<file path="config.mk">
export PLATFORM = asap7
export DESIGN_NAME = fir_mac_mc
export DESIGN_NICKNAME = d
export VERILOG_FILES = /design/src/rtl/fir_mac_pkg.sv /design/src/rtl/fir_coef_bank.sv /design/src/rtl/fir_mac_mc.sv
export SDC_FILE = /design/constraint.sdc
export NUM_CORES = 2
export LEC_CHECK = 0
export ABC_AREA = 1
export BUFFER_PORTS_ARGS = -buffer_cell BUFx2_ASAP7_75t_R
export CORE_ASPECT_RATIO = 1.75
export CORE_MARGIN = 1
export CORE_UTILIZATION = 60
export CORNER = BC
export CTS_CLUSTER_DIAMETER = 30
export DETAILED_ROUTE_END_ITERATION = 6
export GPL_TIMING_DRIVEN = 0
export PLACE_DENSITY = 0.79
export SYNTH_ARGS = -nofsm -noshare
export SYNTH_HDL_FRONTEND = slang
export SYNTH_HIERARCHICAL = 1
export SYNTH_MINIMUM_KEEP_SIZE = 0
export SYNTH_SLANG_ARGS = --single-unit
</file>
<file path="constraint.sdc">
# times in ps, capacitances in fF
create_clock -name clk -period 2720 [get_ports clk]
set_clock_uncertainty 5 [all_clocks]
set_input_delay 272 -clock clk [delete_from_list [all_inputs] [get_ports clk]]
set_output_delay 272 -clock clk [all_outputs]
set_load 3 [all_outputs]
</file>
<file path="src/rtl/fir_mac_pkg.sv">
// Shared types and arithmetic helpers for the multi-channel FIR MAC.
// Holds the controller state encoding, the accumulator sizing rule and
// the round-half-up / clamp helpers used on the output path.
package fir_mac_pkg;

  // Controller states: wait for a sample, accumulate TAPS products, emit.
  typedef enum logic [1:0] {
    IDLE = 2'd0,
    MAC  = 2'd1,
    OUT  = 2'd2
  } state_t;

  // Working width for the output arithmetic; wide enough for any
  // accumulator this block is built with (DW+CW+clog2(TAPS) < 62).
  localparam int RS_W = 64;

  // Width of a channel index port; a single channel still gets one bit.
  function automatic int ch_width(input int ch);
    return (ch > 1) ? $clog2(ch) : 1;
  endfunction

  // Accumulator width that can hold TAPS full-scale products without wrap.
  function automatic int acc_width(input int dw, input int cw, input int taps);
    return dw + cw + $clog2(taps);
  endfunction

  // Drop the CW-1 fractional bits of a Qx.(CW-1) product sum, rounding half up.
  function automatic logic signed [RS_W-1:0] round_half_up(
    input logic signed [RS_W-1:0] acc,
    input int                     cw
  );
    return (acc + (64'sd1 <<< (cw - 2))) >>> (cw - 1);
  endfunction

  // True when the rounded value does not fit a signed dw-bit result.
  function automatic logic sat_flag(
    input logic signed [RS_W-1:0] acc,
    input int                     cw,
    input int                     dw
  );
    logic signed [RS_W-1:0] r;
    logic signed [RS_W-1:0] hi;
    logic signed [RS_W-1:0] lo;
    r  = round_half_up(acc, cw);
    hi = (64'sd1 <<< (dw - 1)) - 64'sd1;
    lo = -(64'sd1 <<< (dw - 1));
    return (r > hi) || (r < lo);
  endfunction

  // Rounded value clamped to the signed dw-bit range.
  function automatic logic signed [RS_W-1:0] round_sat(
    input logic signed [RS_W-1:0] acc,
    input int                     cw,
    input int                     dw
  );
    logic signed [RS_W-1:0] r;
    logic signed [RS_W-1:0] hi;
    logic signed [RS_W-1:0] lo;
    r  = round_half_up(acc, cw);
    hi = (64'sd1 <<< (dw - 1)) - 64'sd1;
    lo = -(64'sd1 <<< (dw - 1));
    if (r > hi) begin
      return hi;
    end else if (r < lo) begin
      return lo;
    end else begin
      return r;
    end
  endfunction

endpackage

</file>
<file path="src/rtl/fir_coef_bank.sv">
// Two-bank coefficient store: TAPS signed coefficients per bank, one
// write port and one asynchronous read port. Cleared by reset.
module fir_coef_bank
  import fir_mac_pkg::*;
#(
  parameter int CW   = 16,
  parameter int TAPS = 32
) (
  input  logic                      clk,
  input  logic                      reset,
  input  logic                      we,
  input  logic                      wr_bank,
  input  logic [$clog2(TAPS)-1:0]   wr_addr,
  input  logic signed [CW-1:0]      wr_data,
  input  logic                      rd_bank,
  input  logic [$clog2(TAPS)-1:0]   rd_addr,
  output logic signed [CW-1:0]      rd_data
);

  logic signed [CW-1:0] mem_r [2][TAPS];

  // Coefficient array: cleared on reset, otherwise written one word per strobe.
  always_ff @(posedge clk) begin
    if (reset) begin
      for (int b = 0; b < 2; b++) begin
        for (int t = 0; t < TAPS; t++) begin
          mem_r[b][t] <= {CW{1'b0}};
        end
      end
    end else if (we) begin
      mem_r[wr_bank][wr_addr] <= wr_data;
    end
  end

  assign rd_data = mem_r[rd_bank][rd_addr];

endmodule

</file>
<file path="src/rtl/fir_mac_mc.sv">
// Time-multiplexed multi-channel FIR filter using a single multiplier.
// Each accepted sample is shifted into its channel's delay line, then
// TAPS products are accumulated one per cycle and the sum is rounded,
// clamped and presented with a one-cycle strobe. Coefficients come from
// one of two banks chosen per sample; writes to the bank in use while
// a result is being computed are refused and flagged.
module fir_mac_mc
  import fir_mac_pkg::*;
#(
  parameter int DW   = 16,
  parameter int CW   = 16,
  parameter int TAPS = 32,
  parameter int CH   = 2
) (
  input  logic                          clk,
  input  logic                          reset,
  input  logic                          in_valid,
  output logic                          in_ready,
  input  logic [ch_width(CH)-1:0]       in_ch,
  input  logic signed [DW-1:0]          x_in,
  input  logic                          bank_sel,
  input  logic                          coef_we,
  input  logic                          coef_bank,
  input  logic [$clog2(TAPS)-1:0]       coef_addr,
  input  logic signed [CW-1:0]          coef_data,
  output logic                          coef_err,
  output logic                          out_valid,
  output logic [ch_width(CH)-1:0]       out_ch,
  output logic signed [DW-1:0]          y_out,
  output logic                          sat
);

  localparam int CHW  = ch_width(CH);
  localparam int AW   = $clog2(TAPS);
  localparam int ACCW = acc_width(DW, CW, TAPS);
  localparam int PW   = DW + CW;
  localparam logic [CHW:0]  CH_LIM = (CHW + 1)'(CH);
  localparam logic [AW-1:0] K_LAST = AW'(TAPS - 1);

  state_t                    state_r;
  state_t                    state_s;
  logic [AW-1:0]             k_r;
  logic [CHW-1:0]            ch_r;
  logic                      bank_r;
  logic signed [ACCW-1:0]    acc_r;
  logic signed [DW-1:0]      line_r [CH][TAPS];

  logic                      ch_ok_s;
  logic                      take_s;
  logic                      last_s;
  logic                      conflict_s;
  logic                      coef_wr_s;
  logic signed [CW-1:0]      h_s;
  logic signed [DW-1:0]      x_s;
  logic signed [PW-1:0]      prod_s;
  logic signed [RS_W-1:0]    acc_ext_s;
  logic signed [DW-1:0]      y_s;
  logic                      sat_s;

  assign ch_ok_s = ({1'b0, in_ch} < CH_LIM);
  assign last_s  = (k_r == K_LAST);

  // A write may not touch the bank that the in-flight sample is reading.
  assign conflict_s = coef_we && (coef_bank == bank_r) && (state_r != IDLE);
  assign coef_wr_s  = coef_we && !conflict_s;

  fir_coef_bank #(
    .CW   (CW),
    .TAPS (TAPS)
  ) u_coef (
    .clk     (clk),
    .reset   (reset),
    .we      (coef_wr_s),
    .wr_bank (coef_bank),
    .wr_addr (coef_addr),
    .wr_data (coef_data),
    .rd_bank (bank_r),
    .rd_addr (k_r),
    .rd_data (h_s)
  );

  // Next-state logic: accept in IDLE, TAPS accumulate cycles, one output cycle.
  always_comb begin
    state_s = state_r;
    take_s  = 1'b0;
    case (state_r)
      IDLE: begin
        if (in_valid && ch_ok_s) begin
          take_s  = 1'b1;
          state_s = MAC;
        end else begin
          state_s = IDLE;
        end
      end
      MAC: begin
        if (last_s) begin
          state_s = OUT;
        end else begin
          state_s = MAC;
        end
      end
      OUT:     state_s = IDLE;
      default: state_s = IDLE;
    endcase
  end

  // Datapath: current tap product and the rounded/clamped result of the sum.
  always_comb begin
    x_s       = line_r[ch_r][k_r];
    prod_s    = PW'(x_s) * PW'(h_s);
    acc_ext_s = RS_W'(acc_r);
    y_s       = DW'(round_sat(acc_ext_s, CW, DW));
    sat_s     = sat_flag(acc_ext_s, CW, DW);
  end

  // Controller state, accumulator and registered outputs.
  always_ff @(posedge clk) begin
    if (reset) begin
      state_r   <= IDLE;
      k_r       <= {AW{1'b0}};
      ch_r      <= {CHW{1'b0}};
      bank_r    <= 1'b0;
      acc_r     <= {ACCW{1'b0}};
      in_ready  <= 1'b1;
      coef_err  <= 1'b0;
      out_valid <= 1'b0;
      out_ch    <= {CHW{1'b0}};
      y_out     <= {DW{1'b0}};
      sat       <= 1'b0;
    end else begin
      state_r   <= state_s;
      in_ready  <= (state_s == IDLE);
      coef_err  <= conflict_s;
      out_valid <= 1'b0;
      case (state_r)
        IDLE: begin
          if (take_s) begin
            ch_r   <= in_ch;
            bank_r <= bank_sel;
            acc_r  <= {ACCW{1'b0}};
            k_r    <= {AW{1'b0}};
          end
        end
        MAC: begin
          acc_r <= acc_r + ACCW'(prod_s);
          k_r   <= k_r + AW'(1);
        end
        OUT: begin
          out_valid <= 1'b1;
          out_ch    <= ch_r;
          y_out     <= y_s;
          sat       <= sat_s;
        end
        default: begin
          out_valid <= 1'b0;
        end
      endcase
    end
  end

  // Per-channel delay lines: only the accepted sample's channel shifts.
  always_ff @(posedge clk) begin
    if (reset) begin
      for (int c = 0; c < CH; c++) begin
        for (int t = 0; t < TAPS; t++) begin
          line_r[c][t] <= {DW{1'b0}};
        end
      end
    end else if (take_s) begin
      for (int c = 0; c < CH; c++) begin
        if (CHW'(c) == in_ch) begin
          for (int t = TAPS - 1; t > 0; t--) begin
            line_r[c][t] <= line_r[c][t-1];
          end
          line_r[c][0] <= x_in;
        end
      end
    end
  end

endmodule

</file>
<file path="asap7_excerpts/config.mk">
# Some lines of asap7/config.mk
# The design's config.mk overrides what is set with ?=.
export DONT_USE_CELLS          = *x1p*_ASAP7* *xp*_ASAP7*
export DONT_USE_CELLS          += SDF* ICG*
export MIN_ROUTING_LAYER       ?= M2
export MIN_CLK_ROUTING_LAYER   ?= M4
export MAX_ROUTING_LAYER       ?= M7
</file>
<file path="asap7_excerpts/tech.lef">
# Some lines of asap7/lef/asap7_tech_1x_201209.lef
LAYER M1
  TYPE ROUTING ;
  DIRECTION VERTICAL ;
  PITCH 0.036 ;
  WIDTH 0.018 ;
END M1
LAYER M2
  TYPE ROUTING ;
  DIRECTION HORIZONTAL ;
  WIDTH 0.018 ;
  PITCH 0.045 0.036 ;
END M2
LAYER M3
  TYPE ROUTING ;
  DIRECTION VERTICAL ;
  PITCH 0.036 ;
  WIDTH 0.018 ;
END M3
LAYER M4
  TYPE ROUTING ;
  DIRECTION HORIZONTAL ;
  PITCH 0.048 ;
  WIDTH 0.024 ;
END M4
LAYER M5
  TYPE ROUTING ;
  DIRECTION VERTICAL ;
  PITCH 0.048 ;
  WIDTH 0.024 ;
END M5
LAYER M6
  TYPE ROUTING ;
  DIRECTION HORIZONTAL ;
  PITCH 0.064 ;
  WIDTH 0.032 ;
END M6
LAYER M7
  TYPE ROUTING ;
  DIRECTION VERTICAL ;
  PITCH 0.064 ;
  WIDTH 0.032 ;
  TYPE ROUTING ;
  DIRECTION VERTICAL ;
END M7
# Some lines of asap7/lef/asap7sc7p5t_28_R_1x_220121a.lef
SITE asap7sc7p5t
  CLASS CORE ;
  SIZE 0.054 BY 0.270 ;
END asap7sc7p5t
</file>
<file path="asap7_excerpts/setRC.tcl">
# Some lines of asap7/setRC.tcl
# Resistance in kohm and capacitance in fF, per um of wire. Final timing uses extracted values instead.
set_layer_rc -layer M2 -resistance 4.62311E-02 -capacitance 1.84542E-01
set_layer_rc -layer M3 -resistance 3.63251E-02 -capacitance 1.53955E-01
set_layer_rc -layer M4 -resistance 2.03083E-02 -capacitance 1.89434E-01
set_layer_rc -layer M5 -resistance 1.93005E-02 -capacitance 1.71593E-01
set_layer_rc -layer M6 -resistance 1.18619E-02 -capacitance 1.76146E-01
set_layer_rc -layer M7 -resistance 1.25311E-02 -capacitance 1.47030E-01
set_wire_rc -signal -resistance 3.23151E-02 -capacitance 1.73323E-01
set_wire_rc -clock -resistance 5.13971E-02 -capacitance 1.44549E-01
</file>
<file path="asap7_excerpts/cells.lib">
/* Excerpt of the cell library that the flow read, with its values unchanged. Cells: for some kinds
   of gate, the type with the most total area after synthesis. Some cells of the worst setup path
   after synthesis are included. Delay tables are given for some arcs of that path, cut to the rows
   and columns near its slews and loads. Where several tables fit an arc's edges, the slowest sets
   its delay; tables that set no delay on this path are left out. The other tables are samples, cut
   to their first index points. Units and nominal conditions, the same in each file, are given once.
   Other cells, attributes and tables are omitted. */
/* asap7/lib/NLDM/asap7sc7p5t_AO_RVT_FF_nldm_211120.lib.gz */
library (asap7sc7p5t_AO_RVT_FF_nldm_211120) {
  delay_model : table_lookup;
  capacitive_load_unit (1,ff);
  leakage_power_unit : "1pW";
  time_unit : "1ps";
  voltage_unit : "1V";
  nom_temperature : 0;
  nom_voltage : 0.77;
  operating_conditions (PVT_0P77V_0C) {
    process : 1;
    temperature : 0;
    voltage : 0.77;
  }
  lu_table_template (delay_template_7x7_x1) {
    variable_1 : input_net_transition;
    variable_2 : total_output_net_capacitance;
  }
  cell (AO21x1_ASAP7_75t_R) {
    area : 0.08748;
    leakage_power () {
      value : 82.0151;
    }
    pin (Y) {
      direction : output;
      function : "(A1 * A2) + (B)";
    }
    pin (A1) {
      direction : input;
      capacitance : 0.620008;
    }
    pin (A2) {
      direction : input;
      capacitance : 0.634173;
    }
    pin (B) {
      direction : input;
      capacitance : 0.634463;
    }
  }
  cell (AO221x1_ASAP7_75t_R) {
    area : 0.1458;
    pin (Y) {
      direction : output;
      function : "(A1 * A2) + (B1 * B2) + (C)";
      timing () {
        related_pin : "A1";
        timing_sense : positive_unate;
        timing_type : combinational;
        when : "(A2 * !B1 * !B2 * !C)";
        cell_rise (delay_template_7x7_x1) {
          index_1 ("10, 20, 40");
          index_2 ("0.72, 1.44, 2.88");
          values ( \
            "21.2331, 23.7897, 28.1903", \
            "24.2668, 26.8135, 31.1992", \
            "29.4002, 31.9914, 36.3843" \
          );
        }
      }
    }
    pin (A1) {
      direction : input;
      capacitance : 0.524398;
    }
    pin (A2) {
      direction : input;
      capacitance : 0.490212;
    }
    pin (B1) {
      direction : input;
      capacitance : 0.570435;
    }
    pin (B2) {
      direction : input;
      capacitance : 0.537586;
    }
    pin (C) {
      direction : input;
      capacitance : 0.534412;
    }
  }
}
/* asap7/lib/NLDM/asap7sc7p5t_INVBUF_RVT_FF_nldm_220122.lib.gz */
library (asap7sc7p5t_INVBUF_RVT_FF_nldm_211120) {
  lu_table_template (delay_template_7x7_x1) {
    variable_1 : input_net_transition;
    variable_2 : total_output_net_capacitance;
  }
  cell (BUFx12f_ASAP7_75t_R) {
    area : 0.26244;
    pin (Y) {
      direction : output;
      function : "A";
      timing () {
        related_pin : "A";
        timing_sense : positive_unate;
        timing_type : combinational;
        cell_fall (delay_template_7x7_x1) {
          index_1 ("20, 40, 80");
          index_2 ("11.52, 23.04, 46.08");
          values ( \
            "18.6264, 21.5805, 26.7748", \
            "23.0763, 26.1282, 31.413", \
            "29.3252, 32.5475, 37.9913" \
          );
        }
      }
    }
    pin (A) {
      direction : input;
      capacitance : 2.60175;
    }
  }
  cell (INVx1_ASAP7_75t_R) {
    area : 0.04374;
    leakage_power () {
      value : 32.6162;
    }
    pin (Y) {
      direction : output;
      function : "!A";
    }
    pin (A) {
      direction : input;
      capacitance : 0.683716;
    }
  }
  cell (INVx8_ASAP7_75t_R) {
    area : 0.1458;
    pin (Y) {
      direction : output;
      function : "!A";
      timing () {
        related_pin : "A";
        timing_sense : negative_unate;
        timing_type : combinational;
        cell_rise (delay_template_7x7_x1) {
          index_1 ("10, 20");
          index_2 ("5.76, 11.52, 23.04");
          values ( \
            "6.68606, 8.97572, 12.9183", \
            "8.6711, 11.6708, 16.4188" \
          );
        }
      }
    }
    pin (A) {
      direction : input;
      capacitance : 5.12139;
    }
  }
}
/* asap7/lib/NLDM/asap7sc7p5t_OA_RVT_FF_nldm_211120.lib.gz */
library (asap7sc7p5t_OA_RVT_FF_nldm_211120) {
  cell (OAI21x1_ASAP7_75t_R) {
    area : 0.11664;
    leakage_power () {
      value : 91.5746;
    }
    pin (Y) {
      direction : output;
      function : "(!A1 * !A2) + (!B)";
    }
    pin (A1) {
      direction : input;
      capacitance : 1.23921;
    }
    pin (A2) {
      direction : input;
      capacitance : 1.07892;
    }
    pin (B) {
      direction : input;
      capacitance : 1.37889;
    }
  }
}
/* asap7/lib/NLDM/asap7sc7p5t_SIMPLE_RVT_FF_nldm_211120.lib.gz */
library (asap7sc7p5t_SIMPLE_RVT_FF_nldm_250407) {
  lu_table_template (delay_template_7x7) {
    variable_1 : input_net_transition;
    variable_2 : total_output_net_capacitance;
  }
  cell (AND3x1_ASAP7_75t_R) {
    area : 0.08748;
    pin (Y) {
      direction : output;
      function : "(A * B * C)";
      timing () {
        related_pin : "A";
        timing_sense : positive_unate;
        timing_type : combinational;
        cell_rise (delay_template_7x7) {
          index_1 ("5, 10");
          index_2 ("1.44, 2.88, 5.76");
          values ( \
            "18.6404, 23.0903, 31.0843", \
            "19.9042, 24.3472, 32.3537" \
          );
        }
      }
    }
    pin (A) {
      direction : input;
      capacitance : 0.653322;
    }
    pin (B) {
      direction : input;
      capacitance : 0.612447;
    }
    pin (C) {
      direction : input;
      capacitance : 0.645417;
    }
  }
  cell (FAx1_ASAP7_75t_R) {
    area : 0.20412;
    pin (CON) {
      direction : output;
      function : "(!A * !B) + (!A * !CI) + (!B * !CI)";
    }
    pin (SN) {
      direction : output;
      function : "(A * B * !CI) + (A * !B * CI) + (!A * B * CI) + (!A * !B * !CI)";
      timing () {
        related_pin : "CON";
        timing_sense : negative_unate;
        timing_type : combinational_rise;
        when : "(!A * !B * CI)";
        cell_rise (delay_template_7x7) {
          index_1 ("20, 40, 80");
          index_2 ("1.44, 2.88");
          values ( \
            "16.15, 21.8342", \
            "21.0538, 28.2091", \
            "27.6352, 37.2531" \
          );
        }
      }
    }
    pin (A) {
      direction : input;
      capacitance : 2.04328;
    }
    pin (B) {
      direction : input;
      capacitance : 2.24198;
    }
    pin (CI) {
      direction : input;
      capacitance : 1.65129;
    }
  }
  cell (NOR2x1_ASAP7_75t_R) {
    area : 0.08748;
    cell_leakage_power : 45.8729;
    leakage_power () {
      value : 45.8729;
    }
    pin (Y) {
      direction : output;
      function : "(!A * !B)";
      timing () {
        related_pin : "B";
        timing_sense : negative_unate;
        timing_type : combinational;
        cell_fall (delay_template_7x7) {
          index_1 ("40, 80");
          index_2 ("1.44, 2.88");
          values ( \
            "14.5169, 20.0074", \
            "18.6409, 25.8586" \
          );
        }
      }
    }
    pin (A) {
      direction : input;
      capacitance : 1.08944;
    }
    pin (B) {
      direction : input;
      capacitance : 1.10419;
    }
  }
}
/* asap7/lib/NLDM/asap7sc7p5t_SEQ_RVT_FF_nldm_220123.lib */
library (asap7sc7p5t_SEQ_RVT_FF_nldm_220123) {
  lu_table_template (delay_template_7x7) {
    variable_1 : input_net_transition;
    variable_2 : total_output_net_capacitance;
  }
  power_lut_template (passive_power_template_7x1) {
    variable_1 : input_transition_time;
  }
  cell (DFFHQNx1_ASAP7_75t_R) {
    area : 0.2916;
    leakage_power () {
      value : 150.698;
    }
    pin (QN) {
      direction : output;
      function : "IQN";
      timing () {
        related_pin : "CLK";
        timing_sense : non_unate;
        timing_type : rising_edge;
        cell_fall (delay_template_7x7) {
          index_1 ("5, 10, 20");
          index_2 ("0.72, 1.44, 2.88");
          values ( \
            "32.221, 35.789, 41.5655", \
            "33.746, 37.3171, 43.095", \
            "36.461, 40.0331, 45.8049" \
          );
        }
      }
    }
    pin (CLK) {
      direction : input;
      capacitance : 0.52201;
      internal_power () {
        when : "(!D * !QN)";
        fall_power (passive_power_template_7x1) {
          index_1 ("5, 10, 20");
          values ( \
            "0.729938, 0.724046, 0.718802" \
          );
        }
      }
    }
    pin (D) {
      direction : input;
      capacitance : 0.62135;
    }
    ff (IQN,IQNN) {
      clocked_on : "CLK";
      next_state : "!D";
    }
  }
}
</file>
**Word level (Yosys, flattened, before mapping)**

Memories as Yosys holds them, arrays and structs flattened. A register that Yosys moved wholly into a read port is not among the register bits.
Cells that the tools add are included.

- Memories kept: 2
- Flip-flop bits (word level): 67
- Bits of input ports: 44
- RAM bits: 2048

Memory list:

| name | words | bits a word | rd ports | clocked after Yosys merged registers in | write ports | RTL line | text |
|---|---|---|---|---|---|---|---|
| line_r | 2 | 512 | 3 | 1 | 2 | fir_mac_mc.sv:46 | `logic signed [DW-1:0] line_r [CH][TAPS];` |
| u_coef.mem_r | 2 | 512 | 1 | 1 | 2 | fir_coef_bank.sv:20 | `logic signed [CW-1:0] mem_r [2][TAPS];` |

- $add $sub $neg: 3
- Eq/ne operators: 5
- Bitwise gates (word level): 66
- Muxes and demuxes: 104
- Order comparisons: 5
- $mul: 1
- Reduce and logical (&&, ||, !) cells: 13

Operator list:

| operator | count |
|---|---|
| $mux W512 | 3 |
| $mux W16 | 71 |
| $reduce_or A512 Y1 | 1 |
| $bmux W16 S5 | 2 |
| $demux W16 S5 | 1 |
| $pmux W37 S2 | 1 |
| $or A1 B1 Y1 | 64 |
| $add A37 B16 Y38 const B | 1 |
| $add A37 B32 Y37 | 1 |
| $mux W37 | 1 |
| $mul A16 B16 Y32 | 1 |
| $gt A23 B16 Y1 const B | 1 |
| $lt A23 B16 Y1 const B | 1 |
| $mux W1 | 21 |
| $ge A6 B6 Y1 const B | 2 |
| $not A5 Y6 | 2 |
| $pmux W5 S2 | 1 |
| $lt A6 B1 Y1 const B | 1 |
| $add A5 B1 Y5 const B | 1 |
| $eq A5 B5 Y1 const B | 1 |
| $mux W5 | 1 |
| $logic_and A1 B1 Y1 | 4 |
| $logic_not A2 Y1 | 2 |
| $pmux W2 S2 | 1 |
| other kinds (9) | 11 |

**Longest topological paths before layout**

- Depth in word-level cells: 10
- Gate-level depth with buffers: 43

**By module**

Netlist, hierarchy kept.

Modules (own cells, without submodules):

| module | area each (um^2) | sequential area each (um^2) | instances | cells each |
|---|---|---|---|---|
| fir_mac_mc | 893.375 | 318.427 | 1 | 7335 |
| fir_coef_bank | 745.432 | 298.598 | 1 | 5341 |

**Least setup slack after synthesis**

OpenSTA, ideal clock, no wires.

- Path type: reg2reg
- From: reg k_r[0]
- To: reg acc_r[35]
- Cell stages (with the launch flop): 40
- Path buffers: 11
- Arrival: 965.4 ps
- Slack: 1737.0 ps
- Cell sequence: DFFHQNx1 -> BUFx12f -> INVx8 -> BUFx2 -> BUFx2 -> BUFx2 -> BUFx2 -> BUFx2 -> BUFx2 -> BUFx4f -> BUFx3 -> BUFx4 -> OAI21x1 -> OAI21x1 -> NOR2x1 -> OAI21x1 -> AOI21x1 -> OAI21x1 -> (+4 left out) -> NOR3x1 -> NOR2x1 -> OAI21x1 -> FAx1 -> INVx1 -> FAx1 -> FAx1 -> INVx1 -> FAx1 -> NOR2x1 -> NOR2x1 -> AND2x2 -> AND2x2 -> AND3x1 -> AO221x1 -> AOI21x1 -> AND2x2 -> OAI22x1

- Word-level cells in the longest chain between the ends: 7
- Elaborated cells between the ends (all ways): 10
- Those cells by class: 1 x add/sub; 1 x mul; 7 x mux; 1 x bitwise

RTL lines:

| what | RTL line | text |
|---|---|---|
| start: declaration | fir_mac_mc.sv:42 | `logic [AW-1:0] k_r;` |
| start signal: assignment | fir_mac_mc.sv:120 | `k_r <= {AW{1'b0}};` |
| start signal: assignment | fir_mac_mc.sv:141 | `k_r <= {AW{1'b0}};` |
| start signal: assignment | fir_mac_mc.sv:146 | `k_r <= k_r + AW'(1);` |
| $not A5 Y6 (implied by the code) | fir_coef_bank.sv:35 | `assign rd_data = mem_r[rd_bank][rd_addr];` |
| $bmux W16 S5 | fir_coef_bank.sv:35 |  |
| $mux W16 (implied by the code) (2 in series) | fir_coef_bank.sv:35 |  |
| net h_s[11] | fir_mac_mc.sv:53 | `logic signed [CW-1:0] h_s;` |
| $mul A16 B16 Y32 | fir_mac_mc.sv:110 | `prod_s = PW'(x_s) * PW'(h_s);` |
| $add A37 B32 Y37 | fir_mac_mc.sv:145 | `acc_r <= acc_r + ACCW'(prod_s);` |
| $pmux W37 S2 | fir_mac_mc.sv:135 | `case (state_r)` |
| end signal: assignment | fir_mac_mc.sv:123 | `acc_r <= {ACCW{1'b0}};` |
| end signal: assignment | fir_mac_mc.sv:140 | `acc_r <= {ACCW{1'b0}};` |
| end signal: assignment | fir_mac_mc.sv:145 |  |
| end: declaration | fir_mac_mc.sv:45 | `logic signed [ACCW-1:0] acc_r;` |

The timed path passes the listed nets, and every way through them passes these cells. The select of a mux whose other input is x is not followed.
A chain may end at the register's enable or synchronous reset.

**Worst setup path after layout**

- From: reg k_r[2]
- To: reg acc_r[35]

The elaborated chain is that of the path after synthesis.

**Use of the excerpt's cells after synthesis**

Cells by type:

| cell | count | area of all instances (um^2) |
|---|---|---|
| DFFHQNx1 | 2116 | 617.026 |
| NOR2x1 | 1309 | 114.511 |
| OAI21x1 | 862 | 100.544 |
| AO21x1 | 989 | 86.518 |
| INVx1 | 1963 | 85.862 |
| FAx1 | 292 | 59.603 |
| AND3x1 | 200 | 17.496 |
| BUFx12f | 24 | 6.299 |
| AO221x1 | 12 | 1.750 |
| INVx8 | 1 | 0.146 |
| types not in the excerpt (42) | 4908 | 549.054 |
| all cells | 12676 | 1638.807 |

**Cell delays on the worst setup path before layout**

OpenSTA, ideal clock, no wires.

- Path type: reg2reg
- Clock arrival at the launching flip-flop: 0.0 ps

Arc by arc:

| cell | timing arc | edge in and out | input transition (ps) | output load (fF) | cell delay (ps) | arrival at the output (ps) |
|---|---|---|---|---|---|---|
| DFFHQNx1 | CLK -> QN | rise -> fall | 0.0 | 2.60 | 38.9 | 38.9 |
| BUFx12f | A -> Y | fall -> fall | 23.3 | 13.31 | 19.8 | 58.7 |
| INVx8 | A -> Y | fall -> rise | 10.7 | 10.57 | 8.8 | 67.5 |
| BUFx2 | A -> Y | rise -> rise | 11.3 | 11.82 | 29.3 | 96.8 |
| BUFx2 | A -> Y | rise -> rise | 37.8 | 8.02 | 29.9 | 126.7 |
| BUFx2 | A -> Y | rise -> rise | 27.2 | 6.16 | 25.4 | 152.1 |
| BUFx2 | A -> Y | rise -> rise | 21.5 | 6.19 | 24.4 | 176.5 |
| BUFx2 | A -> Y | rise -> rise | 21.5 | 6.21 | 24.4 | 200.9 |
| BUFx2 | A -> Y | rise -> rise | 21.5 | 1.67 | 17.8 | 218.6 |
| BUFx4f | A -> Y | rise -> rise | 8.7 | 8.15 | 17.5 | 236.1 |
| BUFx3 | A -> Y | rise -> rise | 15.3 | 6.82 | 20.1 | 256.2 |
| BUFx4 | A -> Y | rise -> rise | 16.8 | 13.78 | 30.4 | 286.6 |
| (+19 left out) | n/a | n/a | n/a | n/a | n/a | n/a |
| INVx1 | A -> Y | fall -> rise | 27.8 | 2.24 | 15.9 | 773.7 |
| FAx1 | B -> CON | rise -> fall | 20.0 | 2.09 | 22.2 | 796.0 |
| FAx1 | CON -> SN | fall -> rise | 30.4 | 1.68 | 19.8 | 815.7 |
| NOR2x1 | B -> Y | rise -> fall | 41.7 | 2.36 | 18.2 | 834.0 |
| NOR2x1 | A -> Y | fall -> rise | 21.7 | 2.43 | 15.2 | 849.2 |
| AND2x2 | A -> Y | rise -> rise | 19.2 | 2.91 | 19.8 | 869.0 |
| AND2x2 | A -> Y | rise -> rise | 12.9 | 1.75 | 16.7 | 885.7 |
| AND3x1 | A -> Y | rise -> rise | 9.4 | 1.74 | 20.7 | 906.3 |
| AO221x1 | A1 -> Y | rise -> rise | 15.0 | 1.24 | 24.6 | 930.9 |
| AOI21x1 | B -> Y | rise -> fall | 12.7 | 1.63 | 9.1 | 940.0 |
| AND2x2 | A -> Y | fall -> fall | 13.8 | 1.33 | 17.6 | 957.6 |
| OAI22x1 | A2 -> Y | fall -> rise | 7.1 | 0.62 | 7.7 | 965.4 |

- Arrival: 965.4 ps
- Required time: 2702.3 ps
- Slack: 1737.0 ps

==> results.md <==
- Outcome: finished, final reports clean
- Max cap viols: 0
- CTS sink count: 2116
- Starting Density: 60.3%
- Die height: 71.1 µm
- Ys async rst share: 0%
- Syn_area_per_cell: 0.129 µm²
- Final WS setup: 1395 ps
- CTS tree: built
- PortBufs: 63
- Hold Path Class: register to register
- Final hold violations: 0
- CTS H-tree lvls: 3
- RSZ-0062 raised after global routing: no
- Dpl hpwl: 47.2 mm
- Worst setup SP type: register
- Root Driver: BUFx16f
- P_leak: 1070 nW
- Most common cell after layout, fill and taps aside: DFFHQNx1
- Clk slew on worst S/H paths: 21 ps
- P&R area growth vs syn: 4.86%
- Most used cell, CP: BUFx2
- Final Max Tran Viols: 0
- Relative slew slack: 34.4%
- Die area: 2950 µm²
- Largest net degree at the start of global routing: 30
- Iter 0 DRT Violations: 3160
- RR Endpoint: acc_r[35]
- Layout cell share with drive strength beyond 1: between 15 and 20%
- Commonest cells after routing, fill and taps aside: DFFHQNx1, INVx1, NOR2x1, AO21x1, BUFx2
- Primary FF master, synth: DFFHQNx1
- Post-cts resize count: 0
- # IOs: 65
- Die width: approximately 42 µm
- Vias in the first global route: around 110k
- Drt pass-1 iters: 6
- Hold Startpoint: line_r[0][194]
- Congestion Overflow GR: 0
- Global-route wire length before repair: 78.6 mm
- CP peak stage delay: 132 ps
- Tot Pwr: 3.16 mW
- Bufs on Longest Clock Path: 3
- Hold depth: 2
- Worst reg-to-reg path cell count: 35
- Clock share of power: ~32%
- Critical Path Sink Type: register
- Register share of total power: 39.5%
- Post-Route WL: 58.9 mm
- Power Internal: 2.12 mW
- WL/cell: 4.34 µm
- Crit path max fanout: 11
- Total GRT Usage: 23.1%
- Post-CTS Setup Inserts: 0
- CP arrival: 1398 ps
- Antenna Cells: 0
- Worst Path Class, Setup: register to register
- Via count: between 100k and 150k
- Seq/Total Area, Yosys: 37.7%
- Cts hold-fix bufs: 0
- Power Density: 1840 nW/µm²
- Clock buffer count from CTS: 96
- Hold EP: line_r[0][178]
- Fin crit period: 1325 ps
- Fin nets: 13200
- Core area: ~2700 µm²
- Measured slew at the worst slew-check pin: 210 ps
- Worst skew pair latency: 101 ps
- Yosys cell types: 52
- Yosys Warn Count: 33
- Net Sw Frac: between 30 and 40%
- Final period util: 48.7%
- Reg2reg setup slack: 1395 ps
- Fmax: 755 MHz
- Worst hold slack: 29.4 ps
- Synth Instances: 12700
- Peak VDD IR: around 1.0 mV
- # setup viols final: 0
- Worst path slowest cell: FAx1
- DRC: 0
- Rows: 255
- Synth Net Count: 13000
- Final ANT Viol Nets: 0
- Worst r2r src: k_r[2]
- Setup TNS: 0 ps
- Placer congestion estimate: 0.760
- Comb pwr share: 28.2%
- Vias per inst: 9.47
- Place WS: 1459 ps
- P_sw: 1.04 mW
- Required @ worst endpoint: 2792 ps
- Yosys reg bits: approximately 2100
- Synth Cell Area: 1640 µm²
-- cell type report --
class	count	area [µm²]
sequential	2116	617
inverter	1974	86.8
clock buffer	146	50.9
fill	13700	999
buffer	1054	86.5
timing repair buffer	63	4.59
multi-input combinational	7532	849
clock inverter	34	5.58
tap	638	18.6
-- through the flow --
step / cell area, µm² / std cells / utilization (%)
6_report: 1720 / 13600 / 63.2
5_1_grt: 1720 / 13600 / 63.2
4_1_cts: 1720 / 13600 / 63.2
3_5_place_dp: 1660 / 13400 / 61.2
3_3_place_gp: 1660 / 13400 / 61.2
2_1_floorplan: 1640 / 12700 / -
-- cell usage after synthesis, types with 127 or more instances --
cell / number / area [µm²]
DFFHQNx1: 2116 / 617
INVx1: 1963 / 85.9
NOR2x1: 1309 / 115
AO21x1: 989 / 86.5
OAI21x1: 862 / 101
BUFx2: 831 / 60.6
NAND2x1: 750 / 65.6
AO32x1: 538 / 62.8
OAI22x1: 515 / 75.1
AO22x1: 499 / 65.5
OA21x2: 408 / 41.6
FAx1: 292 / 59.6
AOI211x1: 263 / 46.0
AND2x2: 221 / 19.3
AOI21x1: 216 / 25.2
AND3x1: 200 / 17.5
BUFx3: 149 / 13.0
XOR2x2: 127 / 20.4
-- worst max-delay path by stage --
stage / from / end / slack, ps / depth (start not counted)
global placement: k_r[2] / acc_r[35] / 1470 / 35
floorplan: k_r[0] / acc_r[35] / 1737 / 39
detailed placement: k_r[2] / acc_r[35] / 1459 / 35
global route: k_r[2] / acc_r[35] / 1402 / 35
finish: k_r[2] / acc_r[35] / 1395 / 35
CTS: k_r[2] / acc_r[35] / 1452 / 35
-- worst max-delay path, delay by kind of cell (launching register included) --
kind	cells	cell delay, ps
AO/OA/AOI/OAI	7	123
adder cells (fa/ha/maj)	5	309
buffers and inverters	13	492
flip-flops	1	38
AND/OR/NAND/NOR	10	267
-- logic make-up (layout without fill, tap and decap cells) --
family | after synthesis | count (layout) | share of synthesized area, %
flip-flops | 2116 | 2116 | 37.7
buffers and inverters | 3028 | 3271 | 10.6
AND/OR/NAND/NOR | 2691 | 2691 | 15.1
adder cells (fa/ha/maj) | 296 | 296 | 3.67
AO/OA/AOI/OAI | 4409 | 4409 | 31.7
XOR/XNOR | 136 | 136 | 1.33
-- sequential cells by signal, indices dropped and copies added, names as in the netlist, named ones only --
signal / flops
y_out: 16
sat: 1
u_coef/mem_r: 1024
coef_err: 1
bank_r: 1
in_ready: 1
ch_r: 1
acc_r: 37
out_ch: 1
line_r: 1024
k_r: 5
out_valid: 1
state_r: 2
-- power groups by stage --
| stage | clock (mW) | combinational [mW] | sequential [mW] |
|---|---|---|---|
| floorplan | 0 | 0.731 | 1.29 |
| global placement | 0 | 0.865 | 1.29 |
| detailed placement | 0 | 0.872 | 1.29 |
| CTS | 1.01 | 0.874 | 1.25 |
| global route | 1.03 | 0.907 | 1.25 |
| finish | 1.02 | 0.891 | 1.25 |
-- layer usage --
layer  wire length [µm]  global-route usage [%]  vias to the layer above
M7                  459                    1.46                        -
M6                   76                  0.0378                       86
M5                 8080                    18.8                      139
M4                 5850                    4.35                     3633
M3                31300                    53.8                    12400
M2                13100                    34.6                    70100
M1                    -                       -                    42100
No activity file was read; power rests on OpenSTA's default activity.
